This run uses the ASAP7 PDK with modified .lib files. The gates' delay, capacitance and power values were changed, so the results differ from those of the original ASAP7. The other PDK files (.lef, .gds, wire RC) are unchanged.

### src/rtl/regfile_mp.sv
// Multi-ported register file with a small pending-write scoreboard.
// After reset an INIT sweep zeroes every register one per cycle before RUN is entered.
module regfile_mp #(
    parameter int XLEN     = 32,
    parameter int NREGS    = 32,
    parameter int NRD      = 2,
    parameter int NWR      = 2,
    parameter bit ZERO_REG = 1'b1,
    parameter bit BYPASS   = 1'b1,
    localparam int AW      = $clog2(NREGS)
) (
    input  logic                 clk,
    input  logic                 rst,
    input  logic [NRD*AW-1:0]    rd_addr,
    output logic [NRD*XLEN-1:0]  rd_data,
    output logic [NRD-1:0]       rd_busy,
    input  logic [NWR-1:0]       wr_en,
    input  logic [NWR*AW-1:0]    wr_addr,
    input  logic [NWR*XLEN-1:0]  wr_data,
    input  logic                 alloc_en,
    input  logic [AW-1:0]        alloc_addr,
    output logic                 ready
);

    typedef enum logic {S_INIT, S_RUN} state_t;

    state_t            state_reg, state_next;
    logic [AW-1:0]     clr_cnt;
    logic [XLEN-1:0]   regs [NREGS];
    logic [NREGS-1:0]  busy_reg, busy_next;
    logic              run;
    logic [NWR-1:0]    wr_ok;

    always_ff @(posedge clk) begin
        if (rst) state_reg <= S_INIT;
        else     state_reg <= state_next;
    end

    always_comb begin
        state_next = state_reg;
        if (state_reg == S_INIT && clr_cnt == AW'(NREGS - 1))
            state_next = S_RUN;
    end

    // run also folds in rst so a reset edge discards every pending write and alloc
    always_comb begin
        ready = 1'b0;
        run   = 1'b0;
        if (state_reg == S_RUN) begin
            ready = 1'b1;
            run   = ~rst;
        end
    end

    always_ff @(posedge clk) begin
        if (rst)                    clr_cnt <= '0;
        else if (state_reg == S_INIT) clr_cnt <= clr_cnt + 1'b1;
    end

    genvar gi;
    generate
        for (gi = 0; gi < NWR; gi++) begin : g_wr
            assign wr_ok[gi] = run && wr_en[gi] &&
                               !(ZERO_REG && wr_addr[gi*AW +: AW] == '0);
        end
    endgenerate

    // Storage is never reset; only the INIT sweep clears it. Later ports override earlier ones.
    always_ff @(posedge clk) begin
        if (!rst && state_reg == S_INIT) begin
            regs[clr_cnt] <= '0;
        end else begin
            for (int k = 0; k < NWR; k++) begin
                if (wr_ok[k])
                    regs[wr_addr[k*AW +: AW]] <= wr_data[k*XLEN +: XLEN];
            end
        end
    end

    // Writes clear busy first so a same-cycle alloc to that register keeps it pending
    always_comb begin
        busy_next = busy_reg;
        for (int k = 0; k < NWR; k++) begin
            if (wr_ok[k])
                busy_next[wr_addr[k*AW +: AW]] = 1'b0;
        end
        if (run && alloc_en)
            busy_next[alloc_addr] = 1'b1;
        if (ZERO_REG)
            busy_next[0] = 1'b0;
    end

    always_ff @(posedge clk) begin
        if (rst) busy_reg <= '0;
        else     busy_reg <= busy_next;
    end

    generate
        for (gi = 0; gi < NRD; gi++) begin : g_rd
            logic [AW-1:0]   ra;
            logic [XLEN-1:0] rv;

            assign ra = rd_addr[gi*AW +: AW];

            always_comb begin
                rv = regs[ra];
                if (BYPASS) begin
                    for (int k = 0; k < NWR; k++) begin
                        if (wr_ok[k] && wr_addr[k*AW +: AW] == ra)
                            rv = wr_data[k*XLEN +: XLEN];
                    end
                end
                if (!ready || (ZERO_REG && ra == '0))
                    rv = '0;
            end

            assign rd_data[gi*XLEN +: XLEN] = rv;
            assign rd_busy[gi]              = ready & busy_reg[ra];
        end
    endgenerate

endmodule

### config.mk
export PLATFORM = asap7
export DESIGN_NAME = regfile_mp
export DESIGN_NICKNAME = d
export VERILOG_FILES = /design/src/rtl/regfile_mp.sv
export SDC_FILE = /design/constraint.sdc
export NUM_CORES = 2
export LEC_CHECK = 0
export CAP_MARGIN = 20
export CORE_UTILIZATION = 60
export CORNER = WC
export CTS_CLUSTER_DIAMETER = 15
export CTS_CLUSTER_SIZE = 14
export DETAILED_ROUTE_END_ITERATION = 6
export DONT_BUFFER_PORTS = 1
export GPL_TIMING_DRIVEN = 0
export MAX_ROUTING_LAYER = M5
export PLACE_DENSITY = 0.77
export SYNTH_ARGS = -nofsm -noshare
export SYNTH_HDL_FRONTEND = slang
export SYNTH_SLANG_ARGS = --single-unit
export TNS_END_PERCENT = 20
export WC_NLDM_LIB_FILES = /design/modified/asap7sc7p5t_AO_RVT_SS_nldm_211120.lib /design/modified/asap7sc7p5t_INVBUF_RVT_SS_nldm_220122.lib /design/modified/asap7sc7p5t_OA_RVT_SS_nldm_211120.lib /design/modified/asap7sc7p5t_SIMPLE_RVT_SS_nldm_211120.lib /design/modified/asap7sc7p5t_SEQ_RVT_SS_nldm_220123.lib
### constraint.sdc
# times in ps, capacitances in fF
create_clock -name clk -period 1381 [get_ports clk]
set_input_delay 276.2 -clock clk [delete_from_list [all_inputs] [get_ports clk]]
set_output_delay 276.2 -clock clk [all_outputs]
set_load 5 [all_outputs]
### asap7_excerpts/config.mk
# Some lines of asap7/config.mk
# A value set with ?= is a default, which the design's own settings replace.
export DONT_USE_CELLS          = *x1p*_ASAP7* *xp*_ASAP7*
export DONT_USE_CELLS          += SDF* ICG*
export IO_PLACER_H             ?= M4
export IO_PLACER_V             ?= M5
export MIN_ROUTING_LAYER       ?= M2
export MIN_CLK_ROUTING_LAYER   ?= M4
export MAX_ROUTING_LAYER       ?= M7
### asap7_excerpts/tech.lef
# Some lines of asap7/lef/asap7_tech_1x_201209.lef
LAYER M2
  TYPE ROUTING ;
  DIRECTION HORIZONTAL ;
  WIDTH 0.018 ;
  PITCH 0.045 0.036 ;
END M2
LAYER M3
  TYPE ROUTING ;
  DIRECTION VERTICAL ;
  PITCH 0.036 ;
  WIDTH 0.018 ;
END M3
LAYER M4
  TYPE ROUTING ;
  DIRECTION HORIZONTAL ;
  PITCH 0.048 ;
  WIDTH 0.024 ;
END M4
LAYER M5
  TYPE ROUTING ;
  DIRECTION VERTICAL ;
  PITCH 0.048 ;
  WIDTH 0.024 ;
END M5
LAYER M6
  TYPE ROUTING ;
  DIRECTION HORIZONTAL ;
  PITCH 0.064 ;
  WIDTH 0.032 ;
END M6
LAYER M7
  TYPE ROUTING ;
  DIRECTION VERTICAL ;
  PITCH 0.064 ;
  WIDTH 0.032 ;
  TYPE ROUTING ;
  DIRECTION VERTICAL ;
END M7
# Some lines of asap7/lef/asap7sc7p5t_28_R_1x_220121a.lef
SITE asap7sc7p5t
  CLASS CORE ;
  SIZE 0.054 BY 0.270 ;
END asap7sc7p5t
### asap7_excerpts/setRC.tcl
# Some lines of asap7/setRC.tcl
# kohm/um and fF/um, for estimates until the routed wires are extracted.
set_layer_rc -layer M2 -resistance 4.62311E-02 -capacitance 1.84542E-01
set_layer_rc -layer M3 -resistance 3.63251E-02 -capacitance 1.53955E-01
set_layer_rc -layer M4 -resistance 2.03083E-02 -capacitance 1.89434E-01
set_layer_rc -layer M5 -resistance 1.93005E-02 -capacitance 1.71593E-01
set_layer_rc -layer M6 -resistance 1.18619E-02 -capacitance 1.76146E-01
set_layer_rc -layer M7 -resistance 1.25311E-02 -capacitance 1.47030E-01
set_wire_rc -signal -resistance 3.23151E-02 -capacitance 1.73323E-01
set_wire_rc -clock -resistance 5.13971E-02 -capacitance 1.44549E-01
### asap7_excerpts/modified/cells.lib
/* Modified .lib (not the original ASAP7 values) */
/* Excerpt of the modified library that the flow read. It holds, for a selection of cell families,
   the type with the most total area after synthesis. It also covers part of the worst setup path
   after synthesis. Delay tables are given for some arcs of that path, cut to the rows and columns
   near its slews and loads. Of an arc's conditions, only those that set its delay on the path are
   kept. Further tables are examples, with their first few index points only. All files have the
   units and conditions of the first. Everything else is left out. */
/* /design/modified/asap7sc7p5t_AO_RVT_SS_nldm_211120.lib (modified) */
library (asap7sc7p5t_AO_RVT_SS_nldm_211120) {
  delay_model : table_lookup;
  capacitive_load_unit (1,ff);
  leakage_power_unit : "1pW";
  time_unit : "1ps";
  voltage_unit : "1V";
  nom_voltage : 0.63;
  lu_table_template (delay_template_7x7_x1) {
    variable_1 : input_net_transition;
    variable_2 : total_output_net_capacitance;
  }
  power_lut_template (power_template_7x7_x1) {
    variable_1 : input_transition_time;
    variable_2 : total_output_net_capacitance;
  }
  cell (AO21x1_ASAP7_75t_R) {
    area : 0.08748;
    leakage_power () {
      value : 670.139;
    }
    pin (Y) {
      direction : output;
      function : "(A1 * A2) + (B)";
      internal_power () {
        related_pin : "B";
        when : "(!A1 * !A2)";
        rise_power (power_template_7x7_x1) {
          index_1 ("5, 10");
          index_2 ("0.72, 1.44");
          values ( \
            "0.101558, 0.104889", \
            "0.0986161, 0.102077" \
          );
        }
      }
    }
    pin (A1) {
      direction : input;
      capacitance : 0.617407;
    }
    pin (A2) {
      direction : input;
      capacitance : 0.633902;
    }
    pin (B) {
      direction : input;
      capacitance : 0.634969;
    }
  }
  cell (AOI221x1_ASAP7_75t_R) {
    area : 0.20412;
    pin (Y) {
      direction : output;
      function : "(!A1 * !B1 * !C) + (!A1 * !B2 * !C) + (!A2 * !B1 * !C) + (!A2 * !B2 * !C)";
      timing () {
        related_pin : "B1";
        timing_sense : negative_unate;
        timing_type : combinational;
        when : "(A1 * !A2 * B2 * !C)";
        cell_fall (delay_template_7x7_x1) {
          index_1 ("40, 80, 160");
          index_2 ("0.72, 1.44");
          values ( \
            "41.728, 51.1738", \
            "55.7866, 68.3449", \
            "76.2381, 92.6251" \
          );
        }
      }
    }
    pin (A1) {
      direction : input;
      capacitance : 0.98506;
    }
    pin (A2) {
      direction : input;
      capacitance : 0.930874;
    }
    pin (B1) {
      direction : input;
      capacitance : 0.986561;
    }
    pin (B2) {
      direction : input;
      capacitance : 0.93868;
    }
    pin (C) {
      direction : input;
      capacitance : 0.979945;
    }
  }
}
/* /design/modified/asap7sc7p5t_INVBUF_RVT_SS_nldm_220122.lib (modified) */
library (asap7sc7p5t_INVBUF_RVT_SS_nldm_211120) {
  lu_table_template (delay_template_7x7_x1) {
    variable_1 : input_net_transition;
    variable_2 : total_output_net_capacitance;
  }
  cell (BUFx2_ASAP7_75t_R) {
    area : 0.0729;
    leakage_power () {
      value : 716.642;
    }
    pin (Y) {
      direction : output;
      function : "A";
      timing () {
        related_pin : "A";
        timing_sense : positive_unate;
        timing_type : combinational;
        cell_rise (delay_template_7x7_x1) {
          index_1 ("40, 80");
          index_2 ("5.76, 11.52");
          values ( \
            "70.2772, 95.5816", \
            "84.5128, 109.996" \
          );
        }
      }
    }
    pin (A) {
      direction : input;
      capacitance : 0.562215;
    }
  }
  cell (INVx1_ASAP7_75t_R) {
    area : 0.04374;
    leakage_power () {
      value : 502.082;
    }
    pin (Y) {
      direction : output;
      function : "!A";
      timing () {
        related_pin : "A";
        timing_sense : negative_unate;
        timing_type : combinational;
        cell_rise (delay_template_7x7_x1) {
          index_1 ("5, 10");
          index_2 ("0.72, 1.44, 2.88");
          values ( \
            "9.33987, 13.7459, 22.446", \
            "11.0032, 15.4396, 24.1496" \
          );
        }
      }
    }
    pin (A) {
      direction : input;
      capacitance : 0.804485;
    }
  }
}
/* /design/modified/asap7sc7p5t_OA_RVT_SS_nldm_211120.lib (modified) */
library (asap7sc7p5t_OA_RVT_SS_nldm_211120) {
  lu_table_template (delay_template_7x7_x1) {
    variable_1 : input_net_transition;
    variable_2 : total_output_net_capacitance;
  }
  cell (OA21x2_ASAP7_75t_R) {
    area : 0.10206;
    leakage_power () {
      value : 1996.54;
    }
    pin (Y) {
      direction : output;
      function : "(A1 * B) + (A2 * B)";
      timing () {
        related_pin : "A1";
        timing_sense : positive_unate;
        timing_type : combinational;
        cell_rise (delay_template_7x7_x1) {
          index_1 ("5, 10, 20");
          index_2 ("1.44, 2.88");
          values ( \
            "27.7815, 33.1195", \
            "29.1901, 34.5355", \
            "32.3662, 37.6861" \
          );
        }
      }
    }
    pin (A1) {
      direction : input;
      capacitance : 0.559175;
    }
    pin (A2) {
      direction : input;
      capacitance : 0.591787;
    }
    pin (B) {
      direction : input;
      capacitance : 0.579453;
    }
  }
}
/* /design/modified/asap7sc7p5t_SIMPLE_RVT_SS_nldm_211120.lib (modified) */
library (asap7sc7p5t_SIMPLE_RVT_SS_nldm_211120) {
  lu_table_template (delay_template_7x7_x1) {
    variable_1 : input_net_transition;
    variable_2 : total_output_net_capacitance;
  }
  power_lut_template (power_template_7x7_x1) {
    variable_1 : input_transition_time;
    variable_2 : total_output_net_capacitance;
  }
  cell (AND2x2_ASAP7_75t_R) {
    area : 0.08748;
    pin (Y) {
      direction : output;
      function : "(A * B)";
      timing () {
        related_pin : "A";
        timing_sense : positive_unate;
        timing_type : combinational;
        cell_fall (delay_template_7x7_x1) {
          index_1 ("20, 40");
          index_2 ("2.88, 5.76");
          values ( \
            "47.5861, 57.2089", \
            "56.4542, 66.1148" \
          );
        }
      }
    }
    pin (A) {
      direction : input;
      capacitance : 0.469871;
    }
    pin (B) {
      direction : input;
      capacitance : 0.514907;
    }
  }
  cell (AND3x1_ASAP7_75t_R) {
    area : 0.08748;
    leakage_power () {
      value : 1130.85;
    }
    pin (Y) {
      direction : output;
      function : "(A * B * C)";
    }
    pin (A) {
      direction : input;
      capacitance : 0.576101;
    }
    pin (B) {
      direction : input;
      capacitance : 0.53669;
    }
    pin (C) {
      direction : input;
      capacitance : 0.53586;
    }
  }
  cell (NAND2x1_ASAP7_75t_R) {
    area : 0.08748;
    leakage_power () {
      value : 530.348;
    }
    pin (Y) {
      direction : output;
      function : "(!A) + (!B)";
      timing () {
        related_pin : "A";
        timing_sense : negative_unate;
        timing_type : combinational;
        cell_rise (delay_template_7x7_x1) {
          index_1 ("5, 10");
          index_2 ("0.72, 1.44");
          values ( \
            "15.7, 20.6783", \
            "17.4246, 22.4456" \
          );
        }
      }
      internal_power () {
        related_pin : "B";
        rise_power (power_template_7x7_x1) {
          index_1 ("5, 10, 20");
          index_2 ("0.72, 1.44");
          values ( \
            "0.164124, 0.169258", \
            "0.157384, 0.163811", \
            "0.152149, 0.155616" \
          );
        }
      }
    }
    pin (A) {
      direction : input;
      capacitance : 0.989642;
    }
    pin (B) {
      direction : input;
      capacitance : 0.989155;
    }
  }
  cell (NOR2x1_ASAP7_75t_R) {
    area : 0.08748;
    leakage_power () {
      value : 1082.02;
    }
    pin (Y) {
      direction : output;
      function : "(!A * !B)";
      timing () {
        related_pin : "B";
        timing_sense : negative_unate;
        timing_type : combinational;
        cell_rise (delay_template_7x7_x1) {
          index_1 ("20, 40");
          index_2 ("1.44, 2.88");
          values ( \
            "23.5843, 33.9894", \
            "29.8167, 41.0259" \
          );
        }
      }
    }
    pin (A) {
      direction : input;
      capacitance : 0.930803;
    }
    pin (B) {
      direction : input;
      capacitance : 0.946097;
    }
  }
  cell (OR2x2_ASAP7_75t_R) {
    area : 0.08748;
    leakage_power () {
      value : 674.95;
    }
    pin (Y) {
      direction : output;
      function : "(A) + (B)";
    }
    pin (A) {
      direction : input;
      capacitance : 0.510877;
    }
    pin (B) {
      direction : input;
      capacitance : 0.525767;
    }
  }
  cell (OR5x1_ASAP7_75t_R) {
    area : 0.11664;
    pin (Y) {
      direction : output;
      function : "(A) + (B) + (C) + (D) + (E)";
      timing () {
        related_pin : "C";
        timing_sense : positive_unate;
        timing_type : combinational;
        cell_fall (delay_template_7x7_x1) {
          index_1 ("20, 40");
          index_2 ("0.72, 1.44");
          values ( \
            "68.0252, 74.8787", \
            "71.3079, 78.1819" \
          );
        }
      }
    }
    pin (A) {
      direction : input;
      capacitance : 0.521703;
    }
    pin (B) {
      direction : input;
      capacitance : 0.469518;
    }
    pin (C) {
      direction : input;
      capacitance : 0.46785;
    }
    pin (D) {
      direction : input;
      capacitance : 0.469232;
    }
    pin (E) {
      direction : input;
      capacitance : 0.509404;
    }
  }
  cell (XNOR2x2_ASAP7_75t_R) {
    area : 0.16038;
    leakage_power () {
      value : 1279.18;
    }
    pin (Y) {
      direction : output;
      function : "(A * B) + (!A * !B)";
      timing () {
        related_pin : "A";
        timing_sense : positive_unate;
        timing_type : combinational;
        when : "B";
        cell_rise (delay_template_7x7_x1) {
          index_1 ("5, 10");
          index_2 ("1.44, 2.88, 5.76");
          values ( \
            "46.083, 54.5877, 69.2822", \
            "47.9955, 56.5032, 71.1991" \
          );
        }
      }
    }
    pin (A) {
      direction : input;
      capacitance : 1.01948;
    }
    pin (B) {
      direction : input;
      capacitance : 0.970434;
    }
  }
}
/* /design/modified/asap7sc7p5t_SEQ_RVT_SS_nldm_220123.lib (modified) */
library (asap7sc7p5t_SEQ_RVT_SS_nldm_220123) {
  lu_table_template (delay_template_7x7) {
    variable_1 : input_net_transition;
    variable_2 : total_output_net_capacitance;
  }
  power_lut_template (passive_power_template_7x1) {
    variable_1 : input_transition_time;
  }
  cell (DFFHQNx1_ASAP7_75t_R) {
    area : 0.2916;
    leakage_power () {
      value : 2455.63;
    }
    pin (QN) {
      direction : output;
      function : "IQN";
      timing () {
        related_pin : "CLK";
        timing_sense : non_unate;
        timing_type : rising_edge;
        cell_rise (delay_template_7x7) {
          index_1 ("5, 10, 20");
          index_2 ("0.72, 1.44, 2.88");
          values ( \
            "59.2484, 65.8198, 76.5802", \
            "60.8024, 67.3694, 78.1349", \
            "63.9674, 70.5301, 81.2916" \
          );
        }
      }
    }
    pin (CLK) {
      direction : input;
      capacitance : 0.473436;
      internal_power () {
        when : "(!D * !QN)";
        fall_power (passive_power_template_7x1) {
          index_1 ("5, 10");
          values ( \
            "0.871013, 0.866954" \
          );
        }
      }
    }
    pin (D) {
      direction : input;
      capacitance : 0.55621;
    }
    ff (IQN,IQNN) {
      clocked_on : "CLK";
      next_state : "!D";
    }
  }
}
(results with the modified .lib)
The excerpt's cells in the synthesized netlist
Instances and area: DFFHQNx1 (number 1061, area 309.388 µm²); AO21x1 (number 1637, area 143.205 µm²); NAND2x1 (number 1337, area 116.961 µm²); OA21x2 (number 996, area 101.652 µm²); BUFx2 (number 1082, area 78.878 µm²); AND3x1 (number 896, area 78.382 µm²); AND2x2 (number 845, area 73.921 µm²); OR2x2 (number 170, area 14.872 µm²); INVx1 (number 310, area 13.559 µm²); NOR2x1 (number 65, area 5.686 µm²); XNOR2x2 (number 12, area 1.925 µm²); OR5x1 (number 4, area 0.467 µm²); AOI221x1 (number 2, area 0.408 µm²); types not in the excerpt (26) (number 1515, area 183.227 µm²); total (number 9932, area 1122.529 µm²).

Worst setup path after synthesis, arc by arc
OpenSTA, ideal clock, no wires.

Path type: input to output. Arrival at the input port: 276.2 ps.

Arc by arc: BUFx3 (timing arc A -> Y, transitions fall -> fall, input transition 0.0 ps, fanout 9, load 6.50 fF, cell delay 45.6 ps, arrival at the output 321.8 ps); OR5x1 (timing arc C -> Y, transitions fall -> fall, input transition 39.2 ps, fanout 1, load 0.65 fF, cell delay 70.5 ps, arrival at the output 392.3 ps); BUFx3 (timing arc A -> Y, transitions fall -> fall, input transition 24.6 ps, fanout 8, load 6.41 fF, cell delay 56.9 ps, arrival at the output 449.2 ps); AND3x2 (timing arc C -> Y, transitions fall -> fall, input transition 38.9 ps, fanout 6, load 3.27 fF, cell delay 52.5 ps, arrival at the output 501.8 ps); BUFx3 (timing arc A -> Y, transitions fall -> fall, input transition 27.3 ps, fanout 10, load 5.87 fF, cell delay 56.9 ps, arrival at the output 558.7 ps); AND2x2 (timing arc A -> Y, transitions fall -> fall, input transition 36.6 ps, fanout 6, load 3.60 fF, cell delay 57.4 ps, arrival at the output 616.0 ps); NOR2x1 (timing arc B -> Y, transitions fall -> rise, input transition 31.2 ps, fanout 5, load 2.85 fF, cell delay 37.7 ps, arrival at the output 653.7 ps); BUFx2 (timing arc A -> Y, transitions rise -> rise, input transition 55.0 ps, fanout 10, load 6.60 fF, cell delay 79.3 ps, arrival at the output 733.0 ps); AOI221x1 (timing arc B1 -> Y, transitions rise -> fall, input transition 71.7 ps, fanout 1, load 1.06 fF, cell delay 58.5 ps, arrival at the output 791.5 ps); AOI21x1 (timing arc A2 -> Y, transitions fall -> rise, input transition 65.8 ps, fanout 1, load 5.00 fF, cell delay 80.6 ps, arrival at the output 872.0 ps).

Arrival: 872.0 ps. Required time: 1104.8 ps. Slack: 232.8 ps.

(results with the modified .lib)
==> flow_summary_export.csv <==
group,metric,value,unit
status,status,"complete, but fails checks",
status,failed_checks,"max-slew violations, negative setup slack",
timing,post-route-period-util,103.5,%
synthesis,synth_area_leaders,"DFFHQNx1, AO21x1, NAND2x1",
timing,tightest_slew,354.0,ps
die,start_util,60.53,%
grt,grt_pass1_vias,88440,
route,wl_m4,13830,um
placed_design,gp_congestion,0.9237,
grt,grt_pass1_wl,69390,um
worst_setup_path,critical_path.cell_chain,"BUFx2 > BUFx3 > XOR2x2 > OR5x1 > NOR2x1 > BUFx3 > AOI221x1 > AOI21x1",
timing,period_minus_slack,1429,ps
worst_setup_path,critPathCaptureType,"output port",
die,row_count,159,
clock_tree,htreeDepth,3,
clock_tree,cts.sinks,1061,
synthesis,ys.warnings.count,1,
synthesis,synth_top_area_share,27.56,%
synthesis,synth_most_common_cell,"AO21x1",
placed_design,dp_slack,-98.84,ps
finish,post-route-util,63.34,%
worst_setup_path,critPathSlowestCell,"AOI21x1",
timing,drv_slew,22,
finish,stdcell_count,10450,
clock_tree,clkTransAtPathRegs,28,ps
placed_design,hpwl,41880,um
timing,hold_viol_final,0,
placed_design,portBuffers,0,
worst_setup_path,crit_family,"buffers and inverters",
die,core-area,1855,um2
timing,finalSetupViolCount,43,
finish,layout.nets,10140,
finish,fillers,10400,
timing,finalClockSkew,23.20,ps
die,die_y,45.25,um
finish,area_delta_synth_final,4.640,%
timing,rsz0062_at_grt,"false",
route,viasPerCell,10.97,
synthesis,synth_seq_cells,1061,
synthesis,synth_top_flop_cell,"DFFHQNx1",
clock_tree,insertion_delay,212,ps
route,dr_wl_m3,22450,um
synthesis,ys_seq_area_share,27.56,%
clock_tree,ctsLongestPathBuffers,3,
worst_setup_path,criticalPathCategory,"in2out",
worst_hold_path,hold_path_class,"reg2reg",
finish,drive_above_1_share,38.80,%
route,drtPass1Iterations,7,
synthesis,synth_top_cell_by_area,"DFFHQNx1",
worst_setup_path,worst_setup_path_start_kind,"input pin",
worst_setup_path,cp_max_fo,10,
clock_tree,cts_tree,"done",
route,vias,114600,
finish,antenna_cells,0,
grt,track_usage,38.79,%
synthesis,syn_inst,9932,
clock_tree,cts-root-buf,"BUFx16f",
pwr,p_leak,10960,nW
timing,fin_setup_tns,-506.5,ps
worst_setup_path,cp.required,1105,ps
grt,grt_overflow,0,
route,wirelength,54230,um
worst_setup_path,cp.buffers_inverters,3,
die,die_x,45.25,um
clock_tree,cts_buffers,85,
route,wl_m2,13120,um
pwr,vdd_drop_max,2.455,mV
worst_hold_path,hp-start,"regs[11][28]",
worst_setup_path,cp.arrival,1153,ps
die,dieArea,2048,um2
finish,largest_reg_flops,1024,
synthesis,syn_area,1123,um2
worst_setup_path,cpMostUsedCell,"BUFx3",
grt,grt_max_degree,15,
pwr,pwr_density_cell,2628,nW/um2
timing,fmax,699.9,MHz
synthesis,synth-async-reset-ratio,0,%
clock_tree,cts_hold_buf,0,
worst_setup_path,r2r-start,"state_reg",
synthesis,synth.avg_cell_area,0.1130,um2
synthesis,yosys-top-cells-count,"AO21x1, NAND2x1, BUFx2, DFFHQNx1, OA21x2",
route,wl_per_cell,5.191,um
synthesis,synth_cell_types,39,
die,ioPinCount,161,
synthesis,synth_fp_nets,10030,
route,drt_iter0_drc,3953,
timing,timing.final.ws_setup,-47.75,ps
route,antenna_left,0,
worst_setup_path,cp_slowest_stage_delay,144,ps
route,drc,0,
worst_setup_path,cp-startpoint,"rd_addr[0]",
flow_run,drv_cap,0,
timing,relSlewSlack,-10.64,%
placed_design,place_inst,10350,
==> repair_timing <==
item | in CTS | in global routing
pin swaps | 1 | 3
endpoints found under the hold margin | 0 | 0
setup buffers | 0 | 4
gates cloned | 0 | 1
endpoints found under the setup margin | 16 | 29
resized for setup | 4 | 9
==> power breakdown <==
group / internal [mW] / switching (mW) / total [mW] / leakage (nW)
registers: 1.60 / 0.0833 / 1.69 / 2690
logic: 0.256 / 0.229 / 0.493 / 7950
clock network: 0.602 / 0.304 / 0.905 / 320
==> logic make-up after synthesis <==
logic type | after synthesis | synth area share (%)
and+or+nand+nor | 3580 | 28.12
DFF | 1061 | 27.56
xor gates and xnor gates | 22 | 0.3143
AOI/OAI and AO/OA | 3799 | 35.10
buffers and inverters | 1470 | 8.905
==> worst reg2reg max path, stage delays in order, from the launching register on <==
cell and delay (ps):
DFFHQNx1 66, BUFx3 60, NOR2x2 43, BUFx3 76, AND4x1 110, BUFx3 135
BUFx3 143, BUFx2 159, AND3x1 88, AO21x1 38, OA21x2 31
==> metal layers <==
metal  vias to the layer above  global-route usage [%]  part of all wire [%]
M1                       34800                       -                     -
M2                       58180                   56.89                    24
M3                       17630                   54.50                    41
M5                           0                   13.88                   8.9
M4                        3973                   23.00                    25
M7                           -                       -                     0
M6                           0                       -                     0
==> final timing paths <==
check	to	slack (ps)	depth (start not counted)
max	rd_data[17]	-48	8
min	regs[11][28]	74	1
max reg2reg	regs[24][30]	403	10
min reg2reg	regs[11][28]	74	1
==> final cells by class <==
class	instances	area (um2)	share of cell area, %
multi-input combinational	7402	713.3	60.73
sequential	1061	309.4	26.34
buffer	1159	86.52	7.366
clock buffer	87	37.00	3.150
inverter	310	13.56	1.154
tap	398	11.61	0.9880
timing repair buffer	29	2.829	0.2408
clock inverter	2	0.3791	0.03227
==> cell usage in the layout, fill, tap and decap left out, types with 11 or more instances in the layout <==
cell and count:
AND4x1 14, NAND2x1 1337, OR4x1 90, OA21x2 996
AO221x1 36, OA33x2 79, BUFx6f 13, AOI21x1 123
AO21x1 1637, OR3x1 143, OAI21x1 106, AND2x2 845
OA31x2 47, NOR2x1 65, BUFx2 1074, BUFx24 78
BUFx3 90, AO22x1 302, XNOR2x2 12, INVx1 310
AND3x1 896, DFFHQNx1 1061, OA211x2 449, BUFx4f 11
OR2x2 170
==> through the flow <==
stage	total power [mW]	instance area [um2]	hold WS, ps
floorplan	2.102	1123	71.22
global placement	2.199	1134	72.63
detailed placement	2.204	1136	73.27
CTS	3.041	1173	73.73
global route	3.087	1175	75.38
finish	3.087	1175	73.74
Note: power is estimated with default switching activity, not from simulation.
